[config.mk]
export PLATFORM = ihp-sg13g2
export DESIGN_NAME = alu_mdu
export DESIGN_NICKNAME = d
export VERILOG_FILES = /design/src/rtl/alu_mdu_pkg.sv /design/src/rtl/alu_mdu.sv
export SDC_FILE = /design/constraint.sdc
export NUM_CORES = 1
export LEC_CHECK = 0
export BUFFER_PORTS_ARGS = -buffer_cell sg13g2_buf_4
export CAP_MARGIN = 5
export CORE_ASPECT_RATIO = 0.5
export CORE_MARGIN = 18
export CORE_UTILIZATION = 35
export DETAILED_ROUTE_END_ITERATION = 8
export GPL_TIMING_DRIVEN = 0
export PLACE_DENSITY_LB_ADDON = 0.25
export SETUP_SLACK_MARGIN = 0.2
export SLEW_MARGIN = 30
export SYNTH_ARGS = -nofsm -noshare
export SYNTH_HDL_FRONTEND = slang
export SYNTH_SLANG_ARGS = --single-unit
export TNS_END_PERCENT = 10
[constraint.sdc]
create_clock -name clk -period 4.07 [get_ports clk]
set_clock_uncertainty 0.1 [all_clocks]
set_input_delay 0.2035 -clock clk [delete_from_list [all_inputs] [get_ports clk]]
set_output_delay 0.2035 -clock clk [all_outputs]
set_load 0.02 [all_outputs]
[src/rtl/alu_mdu_pkg.sv]
// Shared constants for the iterative RV M-extension multiply/divide unit:
// funct3 op codes, FSM state type and the step-counter width helper.
package alu_mdu_pkg;

    localparam logic [2:0] F3_MUL    = 3'b000;
    localparam logic [2:0] F3_MULH   = 3'b001;
    localparam logic [2:0] F3_MULHSU = 3'b010;
    localparam logic [2:0] F3_MULHU  = 3'b011;
    localparam logic [2:0] F3_DIV    = 3'b100;
    localparam logic [2:0] F3_DIVU   = 3'b101;
    localparam logic [2:0] F3_REM    = 3'b110;
    localparam logic [2:0] F3_REMU   = 3'b111;

    typedef enum logic [1:0] {
        ST_IDLE = 2'd0,
        ST_BUSY = 2'd1,
        ST_DONE = 2'd2
    } state_t;

    // Step counter must be able to hold the value XLEN itself.
    function automatic int cnt_width(input int xlen);
        return $clog2(xlen) + 1;
    endfunction

    localparam int XLEN_DEFAULT  = 32;
    localparam int CNT_W_DEFAULT = cnt_width(XLEN_DEFAULT);

endpackage

[src/rtl/alu_mdu.sv]
// Iterative RV M-extension unit: one shift-add / restoring shift-subtract step per cycle.
// Divide/remainder datapath is built only when MDU_DIV_EN is defined.
module alu_mdu
    import alu_mdu_pkg::*;
#(
    parameter int XLEN = 32
) (
    input  logic            clk,
    input  logic            rst_n,
    input  logic            in_valid,
    output logic            in_ready,
    input  logic [2:0]      in_funct3,
    input  logic [XLEN-1:0] in_a,
    input  logic [XLEN-1:0] in_b,
    input  logic            kill,
    output logic            out_valid,
    input  logic            out_ready,
    output logic [XLEN-1:0] out_result,
    output logic            out_illegal
);

    localparam int            CW        = cnt_width(XLEN);
    localparam logic [CW-1:0] LAST_STEP = CW'(XLEN - 1);

    state_t            state, state_nxt;
    logic [CW-1:0]     cnt;
    logic [2*XLEN-1:0] acc, acc_nxt;
    logic [XLEN-1:0]   opnd;
    logic [2:0]        op;
    logic              neg;
    logic [XLEN-1:0]   res, res_nxt;
    logic              illegal;

    logic              accept, last_step;
    logic              fast, fast_ill, a_sgn, b_sgn, neg_in;
    logic [XLEN-1:0]   fast_res, a_mag, b_mag;
    logic [XLEN:0]     as_a, as_b, as_y;
    logic [2*XLEN-1:0] prod;

`ifdef MDU_DIV_EN
    localparam logic [XLEN-1:0] MOST_NEG = {1'b1, {(XLEN-1){1'b0}}};
`endif

    assign in_ready    = (state == ST_IDLE);
    assign accept      = in_valid && in_ready && !kill;
    assign last_step   = (state == ST_BUSY) && (cnt == LAST_STEP);
    assign out_valid   = (state == ST_DONE);
    assign out_result  = out_valid ? res : '0;
    assign out_illegal = out_valid && illegal;

    // Operand decode: signedness, magnitudes, result sign and fast-path detection.
    always_comb begin
        // NOTE: every output of a combinational block gets a default first, so no path can infer a latch.
        a_sgn    = 1'b0;
        b_sgn    = 1'b0;
        fast     = 1'b0;
        fast_ill = 1'b0;
        fast_res = '0;
        case (in_funct3)
            F3_MULH: begin
                a_sgn = in_a[XLEN-1];
                b_sgn = in_b[XLEN-1];
            end
            F3_MULHSU: a_sgn = in_a[XLEN-1];
`ifdef MDU_DIV_EN
            F3_DIV, F3_REM: begin
                a_sgn = in_a[XLEN-1];
                b_sgn = in_b[XLEN-1];
            end
`endif
            default: ;
        endcase
`ifdef MDU_DIV_EN
        if (in_funct3[2]) begin
            if (in_b == '0) begin
                fast     = 1'b1;
                fast_res = in_funct3[1] ? in_a : '1;
            end else if (!in_funct3[0] && in_a == MOST_NEG && in_b == '1) begin
                fast     = 1'b1;
                fast_res = in_funct3[1] ? '0 : in_a;
            end
        end
`else
        if (in_funct3[2]) begin
            fast     = 1'b1;
            fast_ill = 1'b1;
        end
`endif
        a_mag  = a_sgn ? -in_a : in_a;
        b_mag  = b_sgn ? -in_b : in_b;
        // Remainder takes the dividend's sign; everything else the product/quotient sign.
        neg_in = (in_funct3 == F3_REM) ? a_sgn : (a_sgn ^ b_sgn);
    end

    // One iteration on the shared {hi, lo} register and XLEN+1 adder/subtractor.
    always_comb begin
        as_b    = {1'b0, opnd};
        as_a    = {1'b0, acc[2*XLEN-1:XLEN]};
        as_y    = as_a + as_b;
        acc_nxt = acc[0] ? {as_y, acc[XLEN-1:1]} : {1'b0, acc[2*XLEN-1:1]};
`ifdef MDU_DIV_EN
        if (op[2]) begin
            as_a    = {acc[2*XLEN-1:XLEN], acc[XLEN-1]};
            as_y    = as_a - as_b;
            acc_nxt = as_y[XLEN] ? {as_a[XLEN-1:0], acc[XLEN-2:0], 1'b0}
                                 : {as_y[XLEN-1:0], acc[XLEN-2:0], 1'b1};
        end
`endif
        prod    = neg ? -acc_nxt : acc_nxt;
        res_nxt = (op == F3_MUL) ? prod[XLEN-1:0] : prod[2*XLEN-1:XLEN];
`ifdef MDU_DIV_EN
        if (op[2]) begin
            res_nxt = op[1] ? acc_nxt[2*XLEN-1:XLEN] : acc_nxt[XLEN-1:0];
            if (neg) res_nxt = -res_nxt;
        end
`endif
    end

    always_comb begin
        state_nxt = state;
        case (state)
            ST_IDLE: if (accept)    state_nxt = fast ? ST_DONE : ST_BUSY;
            ST_BUSY: if (last_step) state_nxt = ST_DONE;
            ST_DONE: if (out_ready) state_nxt = ST_IDLE;
            default:                state_nxt = ST_IDLE;
        endcase
        if (kill) state_nxt = ST_IDLE;
    end

    always_ff @(posedge clk or negedge rst_n) begin
        // NOTE: state registers use non-blocking assignment so each one samples pre-edge values.
        if (!rst_n) state <= ST_IDLE;
        else        state <= state_nxt;
    end

    always_ff @(posedge clk or negedge rst_n) begin
        // NOTE: datapath registers are reset too; the counter and result must read 0 straight out of reset.
        if (!rst_n) begin
            cnt     <= '0;
            acc     <= '0;
            opnd    <= '0;
            op      <= F3_MUL;
            neg     <= 1'b0;
            res     <= '0;
            illegal <= 1'b0;
        end else if (kill) begin
            cnt <= '0;
        end else if (accept) begin
            op      <= in_funct3;
            neg     <= neg_in;
            cnt     <= '0;
            illegal <= fast_ill;
            res     <= fast_res;
            acc     <= {{XLEN{1'b0}}, a_mag};
            opnd    <= b_mag;
        end else if (state == ST_BUSY) begin
            acc <= acc_nxt;
            cnt <= last_step ? '0 : cnt + CW'(1);
            if (last_step) res <= res_nxt;
        end
    end

endmodule

==> flow_summary.toml, run 1 <==
[place]
place_congestion = 0.473
dpl_worst_slack_ns = 0.203
numPortBuffers = 96
dp_hpwl_mm = 51.4
place_inst = 2001

[floorplan]
die_y_um = 218
initial_core_util_pct = 35.9
die_area_um2 = 87300
core_area_um2 = 64600
die_w_um = 400
nWellTaps = 0
rows = 47
ios = 107

[route]
routed_wl_mm = 63.5
drtIter0Drc = 618
topRoutingLayerUsed = "Metal5"
via_per_inst = 6.35
dr_wl_metal3_mm = 30.5
ant_nets = 0
vias = 13300
wire_per_inst_um = 30.4
drc = 0
wl_metal2_mm = 30.3
wl_metal4_mm = 2.63
drtPass1Iterations = 4

[run_status]
violations = "fanout limit"
status = "finished with violations"

[yosys]
seq_area_frac_synth_pct = 29.5
yosysWarnings = 1
synthDistinctLibCells = 40
synth-main-ff-cell = "dfrbpq_1"
synth_nets = 1859
syn_avg_cell_area_um2 = 13.0
synth-seq-cells = 140
syn_area_um2 = 23200
synthCells = 1787

[global_routing]
grt_pass1_vias = 13300
grt_max_degree = 17
antenna_found_initial = 0
grt_pass1_wl_mm = 94.6
grt_overflow = 0
track_usage_pct = 9.30

[setup_path]
crit_chain = "buf_2 -> buf_8 -> buf_1 -> buf_16 -> buf_1 -> buf_1 -> buf_2 -> buf_1 -> buf_1 -> a221oi_1 -> xnor2_1 -> nor3_2 -> nand4_1 -> nor3_2 -> nand3_1 -> nor3_1 -> mux2_1 -> a221oi_1"
worstPathMaxFanout = 8
start_kind = "flip-flop"
cp-end-kind = "flip-flop"
path_common_cell = "buf_1"
slowest_delay_ns = 0.25
crit_type = "flip-flop to flip-flop"
critPathSlowestCell = "nand4_1"
crit_required_ns = 4.12
arrival_ns = 3.69

[cts]
cts_buffer_depth = 3
root_buffer = "buf_16"
cts_num_sinks = 140
cts_tree = "done"
cts-htree-levels = 5
cts.clk_slew.worst_paths_ns = 0.02
clk_latency_ns = 0.30
cts_buffers = 49

[timing]
finalHoldViolations = 0
final-max-slew-violation-count = 0
setup_ws_ns = 0.429
drv_fanout = 1
setup_tns_ns = 0
slew_headroom_pct = 82.2
min_period_ns = 3.64
setup_viol = 0
fin_crit_sh_pct = 89.5
worst_pin_slew_ns = 0.447
max_freq_mhz = 275
rsz0062_at_grt = "no"

[finish]
area_growth_syn_to_layout_pct = 21.4
diodes = 0
fin_cells = 2087
fin_nets = 2149
drive_gt1_share_pct = 11.4

[pwr]
p_per_area_nw_per_um2 = 235
p_total_w = 0.00662
p_leak_nw = 2460
ir_drop_uv = 6280

[min_path]
hold_class = "primary input to flip-flop"

[run]
drv_cap = 0
kinds of logic (layout without fill, tap and decap cells):
group	count (synthesis)	count (layout)	synth area share (%)
muxes	45	45	3.54
DFF	140	140	29.5
xor gates and xnor gates	165	165	10.3
AOI/OAI and AO/OA	388	388	16.7
buffers and inverters	305	605	11.4
and+or+nand+nor	744	744	28.5
metal layers:
layer   up-vias  track usage, %
Metal1     6714               -
Metal3      358            16.5
Metal4        4           0.261
Metal2     6185            20.8
Metal5        -          0.0389
area by class of cell:
type	instances	area [um2]
plain buffers	242	2310
inverters	63	345
flip-flops and latches	140	6860
repair buffers	239	2630
fillers	3986	36400
clock inverters	12	65.3
multi-input cells	1342	13800
clock buffers	49	2220
synth_stat cells (all sizes together) (45+ instances only):
library cell	n	area share (%)
a21oi	95	3.8
and2	71	2.8
buf	241	9.9
dfrbpq	140	30
inv	63	1.5
mux2	45	3.5
nand2	206	6.5
nand3	62	2.4
nor2	137	4.3
nor3	57	2.3
nor4	51	2.7
o21ai	201	7.9
xnor2	95	5.9
xor2	70	4.4
worst paths after layout:
kind	start	to	slack, ns	cells past startpoint
min reg2reg	res[1]$_DFFE_PN0P_	res[1]$_DFFE_PN0P_	0.19	2
min in group asynchronous	rst_n	acc[46]$_DFFE_PN0P_	0.49	3
max in group asynchronous	rst_n	acc[21]$_DFFE_PN0P_	2.73	6
max	acc[0]$_DFFE_PN0P_	res[31]$_DFFE_PN0P_	0.43	18
max reg2reg	acc[0]$_DFFE_PN0P_	res[31]$_DFFE_PN0P_	0.43	18
min	in_b[6]	opnd[6]$_DFFE_PN0P_	0.03	3
cell usage in the layout, fill, tap and decap left out, types with 42 or more instances in the layout:
cell type / instances
nor3_1: 53
inv_1: 74
nand3_1: 62
xor2_1: 70
nor4_1: 42
buf_4: 118
and2_1: 71
o21ai_1: 201
xnor2_1: 95
a21oi_1: 91
buf_16: 54
dfrbpq_1: 140
nand2_1: 203
nor2_1: 136
buf_1: 299
mux2_1: 42
sequential cells by signal (all words and copies together), names as in the netlist:
name and flops:
acc 64, opnd 32, res 32, cnt 6
op 3, state 2, neg 1
where the power goes:
part           total [W]  internal, W  switching [W]
Combinational    0.00201     0.000807        0.00120
Clock            0.00241      0.00175       0.000660
Sequential       0.00220      0.00215      0.0000440
worst max-delay path: cells and delay by family, from the launching register on:
kind,cells,cell delay [ns]
flip-flops,1,0.17
multiplexers,1,0.20
XOR/XNOR,1,0.23
AO/OA/AOI/OAI,2,0.24
AND/OR/NAND/NOR,5,1.11
buffers and inverters,9,1.46
per-stage QoR:
step | utilization [%] | instance area, um2 | hold slack [ns]
global route | 43.6 | 28200 | 0.000698
floorplan | - | 23200 | 0.159
detailed placement | 39.4 | 25500 | 0.181
CTS | 43.4 | 28000 | 0.00114
global placement | 38.1 | 24600 | 0.176
finish | 43.6 | 28200 | 0.0320
timing repair:
| item | in CTS | in global routing |
|---|---|---|
| setup buffers | 0 | 5 |
| pin swaps | 0 | 2 |
| resized for setup | 1 | 6 |
| endpoints found under the setup margin | 1 | 4 |
| hold buffers | 16 | 4 |
| endpoints found under the hold margin | 16 | 4 |
(Power assumes the default switching activity.)
==> run 2, diff against run 1 <==
Settings changed: CAP_MARGIN 5 to 40, CORE_UTILIZATION 35 to 30.
Clock period 4.07 ns to 3.4 ns, I/O delays scaled along.
==> run 2 against run 1 <==
The run still ends with fanout limit unresolved. Non-clock buffer count is 74 higher. Fmax is 16% higher. Sequential share of layout area is 0.78 points lower. Combinational power is 27% higher. Core utilization is 5.2 points lower. Critical path depth is 2 higher. Wire length is 5.1% higher. Cell count is 3.5% higher. Highest routed layer unchanged.
==> flow_summary.toml, run 2 (synthesized netlist as in run 1, its figures left out) <==
[route]
drtIter0Drc = 688
via_per_inst = 6.23
wire_per_inst_um = 30.9
drtPass1Iterations = 4
drc = 0
routed_wl_mm = 66.7
vias = 13500
ant_nets = 0

[timing]
max_freq_mhz = 317
hold_ws_ns = 0.0227
slew_headroom_pct = 84.6
drv_fanout = 1
fin_crit_sh_pct = 92.7
worst_pin_slew_ns = 0.385
setup_viol = 0
final-max-slew-violation-count = 0
setup_tns_ns = 0
finalHoldViolations = 0
rsz0062_at_grt = "yes"
min_period_ns = 3.15

[pwr]
p_per_area_nw_per_um2 = 277
ir_drop_uv = 5560
p_leak_nw = 3090
p_total_w = 0.00806

[floorplan]
nWellTaps = 0
core_area_um2 = 75800
rows = 51
initial_core_util_pct = 30.6
die_y_um = 233
die_w_um = 430
ios = 107
die_area_um2 = 100000

[place]
dp_hpwl_mm = 53.5
place_congestion = 0.470
numPortBuffers = 96

[finish]
drive_gt1_share_pct = 13.0
final_core_util_pct = 38.4
layout_commonest_cell = "buf_1"
largest_reg_flops = 64
final_cell_mix = "buf_1, nand2_1, o21ai_1"
diodes = 0
reg.largest.list = "acc x64, opnd x32, res x32"
fin_nets = 2223
area_growth_syn_to_layout_pct = 25.4
largest_register = "acc"

[min_path]
hp-start = "in_b[13]"
hold_path_depth = 3
holdPathEnd = "opnd[13]$_DFFE_PN0P_"
hold_class = "primary input to flip-flop"

[setup_path]
start_kind = "flip-flop"
path_buf_inv = 6
arrival_ns = 3.21
worstPathMaxFanout = 8
r2r_slack_ns = 0.25
r2r_end = "res[31]$_DFFE_PN0P_"
critPathSlowestCell = "a221oi_1"
crit_chain = "buf_2 -> buf_2 -> xnor2_1 -> nor4_2 -> and2_1 -> buf_1 -> a221oi_1 -> a21oi_2 -> a221oi_1 -> buf_2 -> a21o_1 -> a221oi_1 -> buf_2 -> buf_1 -> nor2_1 -> a21o_1 -> nand4_1 -> nor3_2 -> mux2_1 -> a221oi_1"
slowest_delay_ns = 0.36
critPathTopFamily = "compound AO/OA/AOI/OAI gates"
r2r_cells = 20
cp-end-kind = "flip-flop"
r2r-start = "acc[37]$_DFFE_PN0P_"
crit_type = "flip-flop to flip-flop"
crit_required_ns = 3.46

[cts]
cts.clk_slew.worst_paths_ns = 0.02
cts_buffers = 49
cts_num_sinks = 140
root_buffer = "buf_16"
clk_latency_ns = 0.30
cts_tree = "done"
cts-htree-levels = 5
cts_buffer_depth = 3

[run_status]
violations = "fanout limit"
status = "finished with violations"

[global_routing]
grt_max_degree = 17
grt_pass1_wl_mm = 99.1
antenna_found_initial = 0
grt_pass1_vias = 13600
track_usage_pct = 8.58
grt_overflow = 0

[run]
drv_cap = 0
[run 2: through the flow]
step | worst slack (ns) | cells | area, um2
floorplan | 0.430 | 1787 | 23200
detailed placement | -0.483 | 2001 | 25500
global placement | -0.238 | 1883 | 24600
finish | 0.249 | 2161 | 29100
CTS | 0.188 | 2131 | 28800
global route | 0.0664 | 2161 | 29100
[run 2: cell type report]
class	count	area (um2)
Clock buffer	49	2220
Clock inverter	12	65.3
Timing Repair Buffer	313	3430
Buffer	242	2320
Fill cell	4910	46700
Multi-Input combinational cell	1342	13900
Sequential cell	140	6860
Inverter	63	345
[run 2: worst max-delay path by stage]
stage,start,end,cells after the start
global route,acc[37]$_DFFE_PN0P_,res[30]$_DFFE_PN0P_,21
global placement,opnd[0]$_DFFE_PN0P_,res[31]$_DFFE_PN0P_,19
CTS,acc[36]$_DFFE_PN0P_,res[31]$_DFFE_PN0P_,17
floorplan,opnd[0]$_DFFE_PN0P_,res[31]$_DFFE_PN0P_,18
finish,acc[37]$_DFFE_PN0P_,res[31]$_DFFE_PN0P_,20
detailed placement,acc[0]$_DFFE_PN0P_,res[31]$_DFFE_PN0P_,18
[run 2: tightest hold or removal path: cells and delay by family]
family	cells	cell delay, ns
buffers and inverters	1	0.06
xor gates and xnor gates	1	0.09
AOI/OAI and AO/OA	1	0.05
[run 2: metal layers]
metal	vias to the layer above	wire, um	GRT usage (%)
Metal1	6881	-	-
Metal2	6269	33100	19.6
Metal3	302	31400	14.9
Metal4	2	2250	0.206
Metal5	-	9	0
[run 2: power by group]
group,switching (W),internal (W),total (W)
logic,0.00150,0.00105,0.00255
registers,0.0000525,0.00258,0.00263
clock network,0.000779,0.00210,0.00288
total,0.00233,0.00573,0.00806
[run 2: repair_timing]
item | in CTS | in global routing
endpoints found under the hold margin | 44 | 1
setup buffers | 25 | 29
gates cloned | 0 | 0
endpoints found under the setup margin | 18 | 17
hold buffers | 44 | 1
pin swaps | 20 | 30
gates resized for setup | 19 | 26
==> run 3, diff against run 2 <==
Settings changed: CORE_ASPECT_RATIO 0.5 to 0.75.
Clock period 3.4 ns to 3 ns, I/O delays scaled along.
==> run 3 against run 2 <==
The flow finishes with violations (fanout limit, setup timing). Worst setup slack got worse by 0.39 ns. Via count rose by 1.2%. Core utilization rose by 0.77 points. Die area fell by 1.0%. Sequential cell count did not move. Wire length rose by 2.6%. Critical path type unchanged. Critical endpoint unchanged. Largest power group unchanged.
==> flow_summary.toml, run 3 (synthesized netlist as in run 1, its figures left out) <==
[run_status]
status = "finished with violations"
violations = "fanout limit, setup timing"

[setup_path]
arrival_ns = 3.20
slowest_delay_ns = 0.37
crit_type = "flip-flop to flip-flop"
cp-end-kind = "flip-flop"
start_kind = "flip-flop"
crit_required_ns = 3.06
critPathSlowestCell = "a221oi_1"
worstPathMaxFanout = 8
crit_chain = "buf_2 -> buf_8 -> xnor2_1 -> nor4_2 -> and2_1 -> buf_2 -> a221oi_1 -> a21oi_2 -> buf_2 -> a221oi_1 -> a21o_1 -> a221oi_1 -> buf_2 -> o21ai_1 -> nand3_1 -> xnor2_1 -> nor3_2 -> mux2_1 -> a221oi_1"

[global_routing]
track_usage_pct = 8.89
grt_max_degree = 17
grt_pass1_vias = 14000
grt_overflow = 0
antenna_found_initial = 0
grt_pass1_wl_mm = 101

[route]
drtIter0Drc = 665
dr_wl_metal3_mm = 34.1
wire_per_inst_um = 31.0
ant_nets = 0
wl_metal4_mm = 1.96
routed_wl_mm = 68.5
drtPass1Iterations = 5
topRoutingLayerUsed = "Metal5"
drc = 0
wl_metal2_mm = 32.4
via_per_inst = 6.16
vias = 13600

[finish]
largest_reg_flops = 64
layout_commonest_cell = "buf_1"
drive_gt1_share_pct = 15.1
reg.largest.list = "acc x64, opnd x32, res x32"
register_area_um2 = 6860
multiInputGateArea_um2 = 14000
fin_nets = 2272
largest_register = "acc"
diodes = 0
design_area_um2 = 29900
final_core_util_pct = 39.2
area_growth_syn_to_layout_pct = 28.9
nFillCells = 4952
fin_cells = 2210
final_cell_mix = "buf_1, o21ai_1, nand2_1"

[cts]
clk_latency_ns = 0.30
cts_buffers = 49
cts-htree-levels = 5
cts_tree = "done"
cts_buffer_depth = 3
cts_num_sinks = 140
root_buffer = "buf_16"
cts.clk_slew.worst_paths_ns = 0.02

[pwr]
p_leak_nw = 3090
p_per_area_nw_per_um2 = 306
p_comb_share_pct = 31.8
p_total_w = 0.00917
ir_drop_uv = 5320
clockPowerShare_pct = 35.7
p_int_w = 0.00655
seq_power_share_pct = 32.6
swShare_pct = 28.5
switchingPower_w = 0.00262

[place]
dp_hpwl_mm = 54.3
numPortBuffers = 96
postPlaceCellArea_um2 = 25500
place_congestion = 0.492
place_inst = 2001
dpl_worst_slack_ns = -0.726

[floorplan]
die_y_um = 277
ios = 107
nWellTaps = 0
rows = 63
die_w_um = 357
core_area_um2 = 76400
initial_core_util_pct = 30.4
die_area_um2 = 99000

[timing]
min_period_ns = 3.14
final-max-slew-violation-count = 0
setup_ws_ns = -0.141
drv_fanout = 1
slew_headroom_pct = 74.2
finalHoldViolations = 0
fin_crit_sh_pct = 105
rsz0062_at_grt = "yes"
setup_viol = 8
max_freq_mhz = 318
worst_pin_slew_ns = 0.648

[run]
drv_cap = 0

[min_path]
hold_class = "primary input to flip-flop"
==> run 3: cell types whose count changed in the layout (fill, tap and decap cells not counted), sizes merged <==
| cell | before | now |
|---|---|---|
| buf | 558 | 592 |
| dlygate4sd3 | 45 | 60 |
==> run 3: layout make-up <==
class	instances	area share [%]
plain buffers	242	7.97
clock buffers	49	7.42
clock inverters	12	0.218
inverters	63	1.16
multi-input cells	1342	46.7
flip-flops and latches	140	22.9
repair buffers	362	13.6
==> run 3: stage by stage <==
step                hold slack (ns)  TNS (ns)
floorplan                     0.147         0
global placement              0.176     -4.47
detailed placement            0.178     -9.15
CTS                        0.000957   -0.0772
global route                0.00786     -2.61
finish                       0.0335    -0.558
==> run 3: power groups by stage <==
stage               Combinational, W  Sequential [W]  Clock (W)
finish                       0.00291         0.00299    0.00327
detailed placement           0.00259         0.00300          0
global route                 0.00316         0.00300    0.00338
floorplan                    0.00187         0.00299          0
global placement             0.00244         0.00300          0
CTS                          0.00278         0.00299    0.00328
==> run 3: final timing paths <==
check,slack (ns),cells past startpoint,end,from
worst min-delay path,0.03,3,opnd[14]$_DFFE_PN0P_,in_b[14]
max in group asynchronous,1.69,5,acc[56]$_DFFE_PN0P_,rst_n
min in group asynchronous,0.41,3,acc[4]$_DFFE_PN0P_,rst_n
worst max-delay path,-0.14,19,res[31]$_DFFE_PN0P_,acc[37]$_DFFE_PN0P_
worst min register to register,0.18,2,res[22]$_DFFE_PN0P_,res[22]$_DFFE_PN0P_
worst max register to register,-0.14,19,res[31]$_DFFE_PN0P_,acc[37]$_DFFE_PN0P_
==> run 3: critical path, delay by kind of cell, from the launching register on <==
family	cells	cell delay (ns)
compound gates	7	1.27
xor+xnor	2	0.31
buf+inv	5	0.50
flops	1	0.17
mux	1	0.19
simple gates	4	0.47
==> run 3: per-layer routing <==
metal | track usage, % | vias to the layer above
Metal1 | - | 6962
Metal4 | 0.146 | 4
Metal3 | 16.4 | 314
Metal2 | 19.2 | 6339
Metal5 | 0 | -
==> run 3: timing repair <==
action / CTS / global route
pin swaps: 55 / 59
hold endpoints to repair: 60 / 1
resized for setup: 66 / 39
endpoints found under the setup margin: 34 / 33
hold buffers: 59 / 1
setup buffers: 57 / 31
